$ cat config.mk
export PLATFORM = ihp-sg13g2
export DESIGN_NAME = msb_normalizer
export DESIGN_NICKNAME = d
export VERILOG_FILES = /design/src/rtl/msb_normalizer_pkg.sv /design/src/rtl/msb_normalizer_step_shifter.sv /design/src/rtl/msb_normalizer.sv
export SDC_FILE = /design/constraint.sdc
export NUM_CORES = 1
export LEC_CHECK = 0
export ABC_AREA = 1
export BUFFER_PORTS_ARGS = -buffer_cell sg13g2_buf_2
export CAP_MARGIN = 0
export CELL_PAD_IN_SITES_DETAIL_PLACEMENT = 1
export CELL_PAD_IN_SITES_GLOBAL_PLACEMENT = 2
export CORE_MARGIN = 20
export CORE_UTILIZATION = 33
export DETAILED_ROUTE_END_ITERATION = 6
export PLACE_DENSITY_LB_ADDON = 0.1
export SYNTH_ARGS = -nofsm -noshare
export SYNTH_HDL_FRONTEND = slang
export SYNTH_SLANG_ARGS = --single-unit
$ cat constraint.sdc
create_clock -name clk -period 1.75 [get_ports clk]
set_clock_uncertainty 0.05 [all_clocks]
set_input_delay 0.4375 -clock clk [delete_from_list [all_inputs] [get_ports clk]]
set_output_delay 0.4375 -clock clk [all_outputs]
set_load 0.01 [all_outputs]
$ cat src/rtl/msb_normalizer_pkg.sv
// Shared definitions for the MSB detector / normalizer pair: FSM encodings
// and the default word and position widths.
package msb_normalizer_pkg;

    localparam int WIDTH_DEF = 32;
    localparam int POS_W_DEF = 6;
    localparam int STEP_DEF  = 8;

    typedef enum logic [1:0] {
        S_IDLE  = 2'd0,
        S_SHIFT = 2'd1,
        S_DONE  = 2'd2
    } state_t;

endpackage

$ cat src/rtl/msb_normalizer_step_shifter.sv
// Single-step left shifter with zero fill at the LSB end.
// The caller limits amt to at most STEP, so the shifter only ever moves a
// word by one step's worth of bits.
module msb_normalizer_step_shifter #(
    parameter int WIDTH = 32,
    parameter int POS_W = 6
) (
    input  logic [WIDTH-1:0] mant,
    input  logic [POS_W-1:0] amt,
    output logic [WIDTH-1:0] shifted
);

    // Logical shift left: zeros enter at bit 0.
    assign shifted = mant << amt;

endmodule

$ cat src/rtl/msb_normalizer.sv
// Left-justifies a data word so its leading one lands in bit WIDTH-1.
// The MSB position comes from the upstream detector and is trusted.
// The shift is spread over several clocks, at most STEP bits per clock.
//
// Handshake (both sides): a transfer happens on a rising clock edge where
// valid and ready are both high. in_ready is high only in IDLE. out_valid is
// high only in DONE, and the results stay stable until out_ready is seen.
// The block never accepts a new job in the same cycle it hands one off.
module msb_normalizer
    import msb_normalizer_pkg::*;
#(
    parameter int WIDTH = WIDTH_DEF,
    parameter int POS_W = POS_W_DEF,
    parameter int STEP  = STEP_DEF
) (
    input  logic             clk,
    input  logic             rst_n,
    input  logic             in_valid,
    output logic             in_ready,
    input  logic [WIDTH-1:0] in_data,
    input  logic [POS_W-1:0] in_pos,
    output logic             out_valid,
    input  logic             out_ready,
    output logic [WIDTH-1:0] out_mant,
    output logic [POS_W-1:0] out_exp,
    output logic             out_zero,
    output logic             out_err,
    output logic [1:0]       dbg_state
);

    localparam logic [POS_W-1:0] WIDTH_P = POS_W'(WIDTH);
    localparam logic [POS_W-1:0] STEP_P  = POS_W'(STEP);

    state_t           state;
    state_t           state_nxt;
    logic [WIDTH-1:0] mant;
    logic [POS_W-1:0] rem;
    logic [POS_W-1:0] amt;
    logic [WIDTH-1:0] mant_shifted;
    logic             accept;
    logic             pos_zero;
    logic             pos_err;

    assign accept   = in_valid && in_ready;
    assign pos_zero = (in_pos == '0);
    assign pos_err  = (in_pos > WIDTH_P);

    // The shift for this cycle is min(rem, STEP), so rem can never underflow.
    assign amt = (rem > STEP_P) ? STEP_P : rem;

    msb_normalizer_step_shifter #(
        .WIDTH (WIDTH),
        .POS_W (POS_W)
    ) u_step_shifter (
        .mant    (mant),
        .amt     (amt),
        .shifted (mant_shifted)
    );

    // State register; a reset abandons any job in flight.
    always_ff @(posedge clk or negedge rst_n) begin
        if (!rst_n) begin
            state <= S_IDLE;
        end else begin
            state <= state_nxt;
        end
    end

    // Next-state logic.
    always_comb begin
        state_nxt = state;
        case (state)
            S_IDLE: begin
                if (in_valid) begin
                    // Zero words, out-of-range positions and words that are
                    // already justified need no shifting at all.
                    if (pos_zero || pos_err || (in_pos == WIDTH_P)) begin
                        state_nxt = S_DONE;
                    end else begin
                        state_nxt = S_SHIFT;
                    end
                end
            end
            S_SHIFT: begin
                // This is the last step when what remains fits in one step.
                if (rem <= STEP_P) begin
                    state_nxt = S_DONE;
                end
            end
            S_DONE: begin
                if (out_ready) begin
                    state_nxt = S_IDLE;
                end
            end
            default: state_nxt = S_IDLE;
        endcase
    end

    // Output decode from the current state.
    always_comb begin
        in_ready  = 1'b0;
        out_valid = 1'b0;
        case (state)
            S_IDLE:  in_ready  = 1'b1;
            S_DONE:  out_valid = 1'b1;
            default: ;
        endcase
    end

    // Datapath: capture the job on accept, then shift it down to rem == 0.
    always_ff @(posedge clk or negedge rst_n) begin
        if (!rst_n) begin
            mant     <= '0;
            rem      <= '0;
            out_exp  <= '0;
            out_zero <= 1'b0;
            out_err  <= 1'b0;
        end else if (accept) begin
            if (pos_zero) begin
                mant     <= '0;
                rem      <= '0;
                out_exp  <= '0;
                out_zero <= 1'b1;
                out_err  <= 1'b0;
            end else if (pos_err) begin
                // Out-of-range position: pass the word through unshifted.
                mant     <= in_data;
                rem      <= '0;
                out_exp  <= WIDTH_P;
                out_zero <= 1'b0;
                out_err  <= 1'b1;
            end else begin
                mant     <= in_data;
                rem      <= WIDTH_P - in_pos;
                out_exp  <= in_pos;
                out_zero <= 1'b0;
                out_err  <= 1'b0;
            end
        end else if (state == S_SHIFT) begin
            mant <= mant_shifted;
            rem  <= rem - amt;
        end
    end

    assign out_mant  = mant;
    assign dbg_state = state;

endmodule

## Yosys cells after proc, flatten, opt, wreduce, memory -nomap -nowiden

Cells that the tools add are included.

| word-level totals | value |
|---|---|
| output and inout port bits | 44 |
| register bits | 48 |
| logic and storage cells | 45 |
| input bits | 42 |

| cells by class | value |
|---|---|
| order comparisons | 3 |
| reduce and logical (&&, ||, !) cells | 7 |
| shifts and indexed selects | 1 |
| equality and inequality tests | 6 |
| muxes and demuxes | 20 |
| add/sub/neg operators | 2 |

Operator list:

| cell | count |
|---|---|
| $mux 32 | 3 |
| $mux 6 | 7 |
| $shl 32x6->32 | 1 |
| $mux 2 | 4 |
| $eq 6x6->1 const B | 1 |
| $gt 6x4->1 const B | 1 |
| $gt 6x6->1 const B | 1 |
| $le 6x4->1 const B | 1 |
| $logic_not 6->1 | 1 |
| $ne 2x2->1 const B | 3 |
| $pmux 2 s3 | 1 |
| $sub 6x6->6 | 1 |
| $sub 6x6->6 const A | 1 |
| $mux 1 | 5 |
| $reduce_and 3->1 | 1 |
| $eq 2x1->1 const B | 1 |
| $eq 2x2->1 const B | 1 |
| $logic_not 2->1 | 1 |
| $logic_or 1x1->1 | 2 |
| $reduce_bool 2->1 | 1 |
| $logic_and 1x1->1 | 1 |

## Depth between registers and ports, before layout

Gate-level depths: netlist of run 1.

| logic depth | value |
|---|---|
| depth after elaboration | 6 |
| mapped depth | 13 |
| depth with buffers taken out | 11 |

## By module

Synthesis of run 1 repeated with hierarchy kept, for this count alone.

| unflattened totals | value |
|---|---|
| cell total of the unflattened synthesis | 607 |
| area, all modules | 7375.5 um^2 |

Modules (own cells, without submodules):

| module | instances | area an instance (um^2) | cells an instance |
|---|---|---|---|
| msb_normalizer | 1 | 4196.7 | 269 |
| msb_normalizer_step_shifter | 1 | 3178.8 | 338 |

## Worst setup path before layout of run 1

No wires, ideal clock.

| path | value |
|---|---|
| path kind | input-to-reg |
| start | in in_valid |
| end | reg mant[17] (netlist: out_mant[17]) |
| stages | 10 |
| path slack | 343 ps |
| buffers on the path | 2 |
| arrival | 1234 ps |
| path through | nand2_1 buf_4 inv_4 nor2_2 inv_4 nor2_2 buf_8 nand3_1 and2_1 a21oi_1 |

| between the ends | value |
|---|---|
| longest elaborated chain between the ends | 2 |
| elaborated cells between the ends (all ways) | 3 |
| classes of those cells | 1 x mux; 2 x reduce/logical |

Ends and longest elaborated chain:

| item | RTL line | source |
|---|---|---|
| start: declaration | msb_normalizer.sv:18 | `input logic in_valid,` |
| $logic_and 1x1->1 (*) | msb_normalizer.sv:44 | `assign accept = in_valid && in_ready;` |
| $mux 32 / $reduce_bool 2->1 (equally long branches) | - |  |
| end signal: assignment | msb_normalizer.sv:127 | `mant <= in_data;` |
| end signal: assignment | msb_normalizer.sv:133 | `mant <= in_data;` |
| end signal: assignment | msb_normalizer.sv:140 | `mant <= mant_shifted;` |
| end: declaration | msb_normalizer.sv:36 | `logic [WIDTH-1:0] mant;` |

Every way passes the cells marked *; elsewhere a longest branch is shown, timed or not.
A chain may end at the register's enable or synchronous reset.

## Worst setup path in the final report of run 1

| path | value |
|---|---|
| start | reg rem[5] |
| end | reg mant[22] (netlist: out_mant[22]) |

| between the ends | value |
|---|---|
| longest elaborated chain between the ends | 5 |

Ends and longest elaborated chain:

| item | RTL line | source |
|---|---|---|
| start: declaration | msb_normalizer.sv:37 | `logic [POS_W-1:0] rem;` |
| start signal: assignment | msb_normalizer.sv:134 | `rem <= WIDTH_P - in_pos;` |
| start signal: assignment | msb_normalizer.sv:141 | `rem <= rem - amt;` |
| $gt 6x4->1 | msb_normalizer.sv:49 | `assign amt = (rem > STEP_P) ? STEP_P : rem;` |
| $mux 6 (*) | msb_normalizer.sv:49 |  |
| $shl 32x6->32 (*) | msb_normalizer_step_shifter.sv:14 | `assign shifted = mant << amt;` |
| $mux 32 (*) | msb_normalizer.sv:139 | `end else if (state == S_SHIFT) begin` |
| $mux 32 (*) | msb_normalizer.sv:118 | `end else if (accept) begin` |

Every way passes the cells marked *; elsewhere a longest branch is shown, timed or not. The select of a mux whose other input is x is not followed.

==> impl_metrics.ini, run 1 <==
[setup_path]
r2r_setup_slack_ns = 0.15
worst-path-buf-inv = 2
critPathMaxFanout = 8
path_cells = nor2_2, nand3_1, buf_1, buf_1, o21ai_1, nand2_1, nand3_1, nand2_1, nor3_1, nor2_1
crit_type = flop to flop
crit_family = simple AND/OR/NAND/NOR gates
r2r-end = out_mant[22]
required_ns = 1.76
critPathCaptureType = flop
startpoint_type = flop
r2r-start = rem[5]
slowest_stage = o21ai_1
worst_r2r_path_depth = 10
max_stage_delay_ns = 0.26
cp.arrival_ns = 1.61

[clock_tree]
cts_root_buf = buf_8
htreeDepth = 3
cts_sinks = 48
clk_pin_slew_ns = 0.03
clkLatencyLatePin_ns = 0.18
cts_tree = done
clock_path_buffers = 2
cts_inserted_buffers = 9

[place]
finalWeightedCongestion = 0.514
placed_cell_area_um2 = 7590
post-dp-hpwl_mm = 17.4
io_buffers = 85

[flow_run]
cap_violations = 0

[route]
post_drt_wl_per_cell_um = 30.8
drt_iter0_drc = 204
ant_nets = 0
via_per_inst = 6.12
wl_metal3_mm = 9.74
route.vias.total = 4182
route.detailed.drc = 0
wl_metal4_um = 589
wl_mm = 21.0
metal2Wirelength_mm = 10.7
firstDrtPassIters = 4
top_layer = Metal5

[floorplan]
die_w_um = 181
num_rows = 36
nWellTaps = 0
core_area_um2 = 19100
ios = 86
fp.dieH_um = 181
initial_core_util = 0.342
die_area_um2 = 32600

[final_layout]
final_util = 0.410
drive_above_1_share = 0.182
area_growth_pct = 19.9
num-nets-final = 727
antennaDiodeCount = 0
design_area_um2 = 7820

[yosys]
syn_nets = 585
synth_cells = 543
ys_top_cells_by_area = dfrbpq_1 36%, nand2_1 12%, nand3_1 11%
yosys.area.top_type = dfrbpq_1
yosysUniqueCellTypes = 26
yosys.area.top_type_share = 0.361
ys_warn_count = 1
avgSynthCellArea_um2 = 12.0
ys_seq_elements = 48
synth-seq-area-share = 0.361
syn-cell-area_um2 = 6520

[power_and_ir_drop]
finalPower_uw = 6930
power.leakage_uw = 0.668
ir_drop_v = 0.0207
power.density_nw_per_um2 = 886

[timing]
worst_pin_slew_ns = 0.257
finalHoldViolations = 0
period_minus_slack_ns = 1.60
fmax_ghz = 0.623
finalSetupViolations = 0
grt_setup_unrepaired = no
period_share = 0.917
relSlewSlack = 0.898
maxSlewViolCount = 0
drv_fanout = 0
fin_tns_setup_ns = 0

[hold_path]
min_path_type = flop to flop
min_to = rem[5]
min_from = rem[5]
hold_depth = 1

[global_routing]
grt_max_degree = 9
grt_use_total = 0.0879
overflow = 0
grt_pass1_wl_mm = 32.5
antenna_found_initial = 0
grt_pass1_vias = 4534

[run_status]
status = completed
## registers in the layout (all words and copies together) (netlist names)
| signal | count |
|---|---|
| dbg_state | 2 |
| out_err | 1 |
| rem | 6 |
| out_exp | 6 |
| out_zero | 1 |
| out_mant | 32 |
## cell usage after synthesis
cell	n
o21ai_1	33
nor3_2	1
a21oi_1	65
nor2_1	60
nor3_1	6
a221oi_1	1
buf_2	14
buf_4	5
inv_4	2
nor2_2	8
a21o_1	5
inv_2	5
a22oi_1	13
dfrbpq_1	48
nand4_1	7
nand3_1	79
and2_1	7
nor2b_1	17
xnor2_1	1
nand2_2	1
nand2b_1	7
nor4_1	1
inv_1	40
buf_1	7
nand2_1	108
buf_8	2
## worst register-to-register path: cells and delay by family, from the launching register on
kind                   cells  stage delay (ns)
buffers and inverters      2             0.32
and+or+nand+nor            7             0.69
AOI/OAI and AO/OA          1             0.26
DFF                        1             0.18
## where the power goes
| group | total (uW) | switching [uW] | internal [uW] |
|---|---|---|---|
| combinational | 3650 | 2300 | 1350 |
| sequential | 2590 | 334 | 2260 |
| clock | 679 | 300 | 379 |
| total | 6930 | 2940 | 3990 |
## per-layer routing
layer,vias to the layer above,GRT usage
Metal1,2133,-
Metal4,2,0.00192
Metal2,1978,0.215
Metal3,69,0.143
Metal5,-,0
## how the worst max path moves through the flow
stage / depth (start not counted) / from / slack [ns] / endpoint
3_5_place_dp: 10 / in_pos[1] / 0.05 / out_mant[5]
2_1_floorplan: 10 / in_valid / 0.34 / out_mant[17]
5_1_grt: 10 / rem[5] / 0.005 / out_mant[17]
6_report: 10 / rem[5] / 0.15 / out_mant[22]
4_1_cts: 11 / rem[5] / 0.16 / out_mant[20]
3_3_place_gp: 10 / in_pos[1] / 0.12 / out_mant[7]
## what timing repair did
| item | 4_1_cts | 5_1_grt |
|---|---|---|
| hold buffers | 0 | 0 |
| resized for setup | 0 | 1 |
| endpoints found under the setup margin | 0 | 2 |
| setup buffers | 0 | 2 |
## per-stage QoR
step	std cells	hold slack (ns)	setup WS, ns
2_1_floorplan	543	0.217	0.343
3_3_place_gp	672	0.231	0.122
3_5_place_dp	672	0.231	0.0498
4_1_cts	681	0.240	0.156
5_1_grt	683	0.253	0.00457
6_report	683	0.240	0.145
## layout make-up
type | instances | area [um^2]
Multi-Input combinational cell | 420 | 3600
Timing Repair Buffer | 159 | 1390
Inverter | 47 | 276
Sequential cell | 48 | 2350
Clock buffer | 9 | 212
Fill cell | 1495 | 11300
## logic make-up after synthesis
group / after synthesis / share of synthesized area
AND/OR/NAND/NOR: 302 / 0.379
XOR/XNOR: 1 / 0.00223
flip-flops: 48 / 0.361
buffers and inverters: 75 / 0.0879
AO/OA/AOI/OAI: 117 / 0.170
## cells in the final DEF, fill, tap and decap left out, drive strengths merged
master,n
nor2,68
xnor2,1
a21oi,65
nand2,109
and2,7
a21o,5
nand3,79
nor4,1
a22oi,13
o21ai,33
dfrbpq,48
a221oi,1
nand2b,7
nor3,7
nor2b,17
inv,47
buf,168
nand4,7
Power figures use the tool's default switching activity.
==> run 2, diff against run 1 <==
ABC_AREA = not set   (was 1)
CORE_ASPECT_RATIO = 1.25   (was not set)
CORE_UTILIZATION = 37   (was 33)
==> impl_metrics.ini, run 2 <==
[run_status]
status = completed

[place]
finalWeightedCongestion = 0.524
post-dp-hpwl_mm = 17.0
io_buffers = 85
dp.cells = 563

[route]
drt_iter0_drc = 252
ant_nets = 0
route.vias.total = 3849
post_drt_wl_per_cell_um = 36.3
route.detailed.drc = 0
wl_mm = 20.7
via_per_inst = 6.73
firstDrtPassIters = 4

[yosys]
ys_top_cells_by_area = dfrbpq_1 34%, mux2_1 6.5%, a221oi_1 5.8%
synthFlopType = dfrbpq_1
yosys.area.top_type = dfrbpq_1
ys_warn_count = 1
ys_seq_elements = 48
syn-cell-area_um2 = 6990
yosysUniqueCellTypes = 35
synth_cells = 447
avgSynthCellArea_um2 = 15.6
yosysMostFrequentCell = dfrbpq_1
synth-seq-area-share = 0.337
netlist_top_cells_count = 48 x dfrbpq_1, 42 x o21ai_1, 37 x a22oi_1
syn_nets = 489
yosys.area.top_type_share = 0.337

[global_routing]
grt_use_total = 0.0892
metal2_usage = 0.232
use_metal3 = 0.135
grt_max_degree = 9
top_usage_layer = Metal2
grt_pass1_wl_mm = 30.9
overflow = 0
use_metal4 = 0.00102
grt_pass1_vias = 4169
antenna_found_initial = 0

[timing]
fin_worst_hold_slack_ns = 0.234
period_share = 0.938
drv_fanout = 0
grt_setup_unrepaired = no
maxSlewViolCount = 0
finalSetupViolations = 0
worst_pin_slew_ns = 0.346
relSlewSlack = 0.862
finalHoldViolations = 0
period_minus_slack_ns = 1.64
fmax_ghz = 0.609
fin_tns_setup_ns = 0

[setup_path]
critPathCaptureType = flop
r2r-start = rem[4]
path_cells = nor3_2, buf_1, buf_1, nand3_1, a221oi_1, o21ai_1, and2_1, a21oi_1
worst-path-buf-inv = 2
cp-startpoint = rem[4]
cp.arrival_ns = 1.65
critPathMaxFanout = 8
crit_type = flop to flop
required_ns = 1.76
path_common_cell = buf_1
startpoint_type = flop
max_stage_delay_ns = 0.26
crit_family = buffers and inverters
slowest_stage = buf_1

[power_and_ir_drop]
p_clk_frac = 0.100
power_switching_uw = 2680
switching_share = 0.395
finalPower_uw = 6790
power.leakage_uw = 0.620
ir_drop_v = 0.00791
power.density_nw_per_um2 = 858
comb_power_share = 0.496
p_int_uw = 4100
p_seq_frac = 0.404

[floorplan]
ios = 86
num_rows = 39
die_area_um2 = 31500
fp.dieH_um = 194
initial_core_util = 0.387
nWellTaps = 0
core_area_um2 = 18000
die_w_um = 163

[clock_tree]
cts_resized = 0
cts_setup_buffers = 0
htreeDepth = 3
clock_path_buffers = 2
clkLatencyLatePin_ns = 0.18
clk_pin_slew_ns = 0.03
cts_tree = done
cts_inserted_buffers = 9
ctsHoldBuffers = 0
cts_sinks = 48
cts_root_buf = buf_8

[final_layout]
largest_register_ffs = 32
final_cell_mix = 101 x buf_2, 53 x buf_1, 48 x dfrbpq_1
num-nets-final = 616
final_common_cell = buf_2
drive_above_1_share = 0.253
stdcell_count = 572
antennaDiodeCount = 0
final_util = 0.439
area_growth_pct = 13.3

[flow_run]
cap_violations = 0

[hold_path]
min_path_type = flop to flop
min_from = out_zero
==> run 2: cells by family after synthesis <==
kind of cell / synth area share
compound gates: 0.228
simple gates: 0.169
buf+inv: 0.120
flops: 0.337
mux: 0.143
xor+xnor: 0.00416
==> run 2: path summary, 6_finish.rpt <==
path | to | slack, ns | cells after the start
worst max-delay path | out_mant[30] | 0.11 | 8
worst min-delay path | out_zero | 0.23 | 2
worst max register to register | out_mant[30] | 0.11 | 8
worst min register to register | out_zero | 0.23 | 2
max in group asynchronous | out_mant[9] | 0.79 | 3
min in group asynchronous | out_exp[2] | 0.46 | 1
==> run 2: power groups by stage <==
stage | Clock, uW | Sequential (uW) | Combinational [uW]
2_1_floorplan | 0 | 2580 | 2430
3_3_place_gp | 0 | 2760 | 3330
3_5_place_dp | 0 | 2760 | 3370
4_1_cts | 685 | 2750 | 3380
5_1_grt | 722 | 2820 | 3710
6_report | 676 | 2750 | 3370
==> run 2: through the flow <==
stage | instance area [um^2] | worst slack [ns]
final | 7910 | 0.109
after global routing | 7910 | 0.0175
after CTS | 7910 | 0.116
after detailed placement | 7700 | 0.0776
after global placement | 7700 | 0.118
after floorplan | 6990 | 0.346
==> run 2: layer usage <==
metal / up-vias / wire length (um) / share of wire
Metal2: 1817 / 11300 / 0.54
Metal4: 0 / 515 / 0.025
Metal1: 1943 / - / -
Metal3: 89 / 8940 / 0.43
Metal5: - / 0 / 0
==> run 2: worst reg2reg max path: stages, from the launching register on <==
cell      delay, ns
dfrbpq_1       0.23
nor3_2         0.19
buf_1          0.26
buf_1          0.22
nand3_1        0.14
a221oi_1       0.15
o21ai_1        0.10
and2_1         0.10
a21oi_1        0.07
==> run 2: final cells by class <==
cell class	count	area [um^2]
clock buffer	9	212
fill	1320	10100
inverter	30	174
multi-input combinational	327	3800
sequential	48	2350
timing repair buffer	158	1380
==> run 3, diff against run 2 <==
CORE_MARGIN = not set   (was 20)
==> impl_metrics.ini, run 3 (synthesized netlist as in run 2, its figures left out) <==
[run_status]
status = completed

[setup_path]
required_ns = 1.75
cp-startpoint = rem[4]
max_stage_delay_ns = 0.23
startpoint_type = flop
r2r-start = rem[4]
crit_type = flop to flop
cp.arrival_ns = 1.65
path_common_cell = or3_1
path_cells = or3_1, nor2_2, buf_8, buf_1, mux2_2, a221oi_1, or3_1, a22oi_1
critPathCaptureType = flop
critPathMaxFanout = 8
worst_r2r_path_depth = 8
slowest_stage = dfrbpq_1

[clock_tree]
ctsHoldBuffers = 0
clkLatencyLatePin_ns = 0.18
clock_path_buffers = 2
htreeDepth = 3
cts_tree = done
cts_root_buf = buf_8
cts_inserted_buffers = 9
cts_sinks = 48
cts_resized = 0
clk_pin_slew_ns = 0.03
cts_setup_buffers = 0

[final_layout]
num-nets-final = 620
multi_input_area_um2 = 3800
area_growth_pct = 14.1
register_area_um2 = 2350
nFillCells = 1343
drive_above_1_share = 0.248
antennaDiodeCount = 0
final_cell_mix = 96 x buf_2, 59 x buf_1, 48 x dfrbpq_1
final_common_cell = buf_2
largest_register_ffs = 32

[timing]
fmax_ghz = 0.608
grt_setup_unrepaired = no
drv_fanout = 0
relSlewSlack = 0.851
maxSlewViolCount = 0
fin_worst_hold_slack_ns = 0.231
setup_slack_ns = 0.106
fin_tns_setup_ns = 0
period_share = 0.940
finalHoldViolations = 0
worst_pin_slew_ns = 0.374
finalSetupViolations = 0
period_minus_slack_ns = 1.64

[route]
post_drt_wl_per_cell_um = 35.6
route.detailed.drc = 0
wl_metal3_mm = 8.77
ant_nets = 0
route.vias.total = 3844
wl_metal4_um = 639
via_per_inst = 6.67
wl_mm = 20.5
metal2Wirelength_mm = 11.1
drt_iter0_drc = 196
firstDrtPassIters = 4

[place]
dp_worst_setup_slack_ns = 0.00590
finalWeightedCongestion = 0.489
io_buffers = 85
post-dp-hpwl_mm = 16.6

[floorplan]
num_rows = 40
ios = 86
core_area_um2 = 18500
initial_core_util = 0.378
fp.dieH_um = 189
die_w_um = 158
nWellTaps = 0
die_area_um2 = 29800

[global_routing]
grt_max_degree = 9
overflow = 0
grt_pass1_vias = 4080
antenna_found_initial = 0
grt_pass1_wl_mm = 30.8
grt_use_total = 0.0930

[power_and_ir_drop]
finalPower_uw = 6790
power.leakage_uw = 0.648
power.density_nw_per_um2 = 851
ir_drop_v = 0.0113

[hold_path]
hold_depth = 2
min_path_type = flop to flop
min_from = out_exp[1]

[flow_run]
cap_violations = 0
[run 3: cell types whose count changed in the layout (fill, tap and decap cells not counted), sizes merged]
cell	before	now
buf	167	171
[run 3: power breakdown]
group | switching (uW) | internal [uW] | total [uW]
sequential | 515 | 2220 | 2730
clock | 310 | 379 | 689
combinational | 1850 | 1510 | 3370
[run 3: critical path, delay by kind of cell (launching register included)]
kind | cells | cell delay (ns)
simple gates | 3 | 0.47
mux | 1 | 0.23
buf+inv | 2 | 0.29
compound gates | 2 | 0.24
flops | 1 | 0.23
[run 3: per-stage QoR]
stage / util / std cells / cell area, um^2
3_3_place_gp: 0.419 / 567 / 7760
6_report: 0.431 / 576 / 7970
2_1_floorplan: - / 447 / 6990
4_1_cts: 0.431 / 576 / 7970
3_5_place_dp: 0.419 / 567 / 7760
5_1_grt: 0.431 / 576 / 7970
[run 3: final cells by class]
type | instances | area share
clock buffers | 9 | 0.0266
inverters | 30 | 0.0218
multi-input cells | 327 | 0.476
flip-flops and latches | 48 | 0.295
repair buffers | 162 | 0.180
[run 3: final timing paths]
kind | endpoint | slack [ns]
worst max-delay path | out_mant[5] | 0.11
worst min-delay path | out_exp[1] | 0.23
worst max register to register | out_mant[5] | 0.11
worst min register to register | out_exp[1] | 0.23
max in group asynchronous | out_mant[28] | 0.79
min in group asynchronous | out_exp[5] | 0.43
[run 3: layer usage]
layer / global-route usage / share of wire
Metal2: 0.238 / 0.54
Metal3: 0.142 / 0.43
Metal4: 0.000441 / 0.031
Metal5: 0 / 0
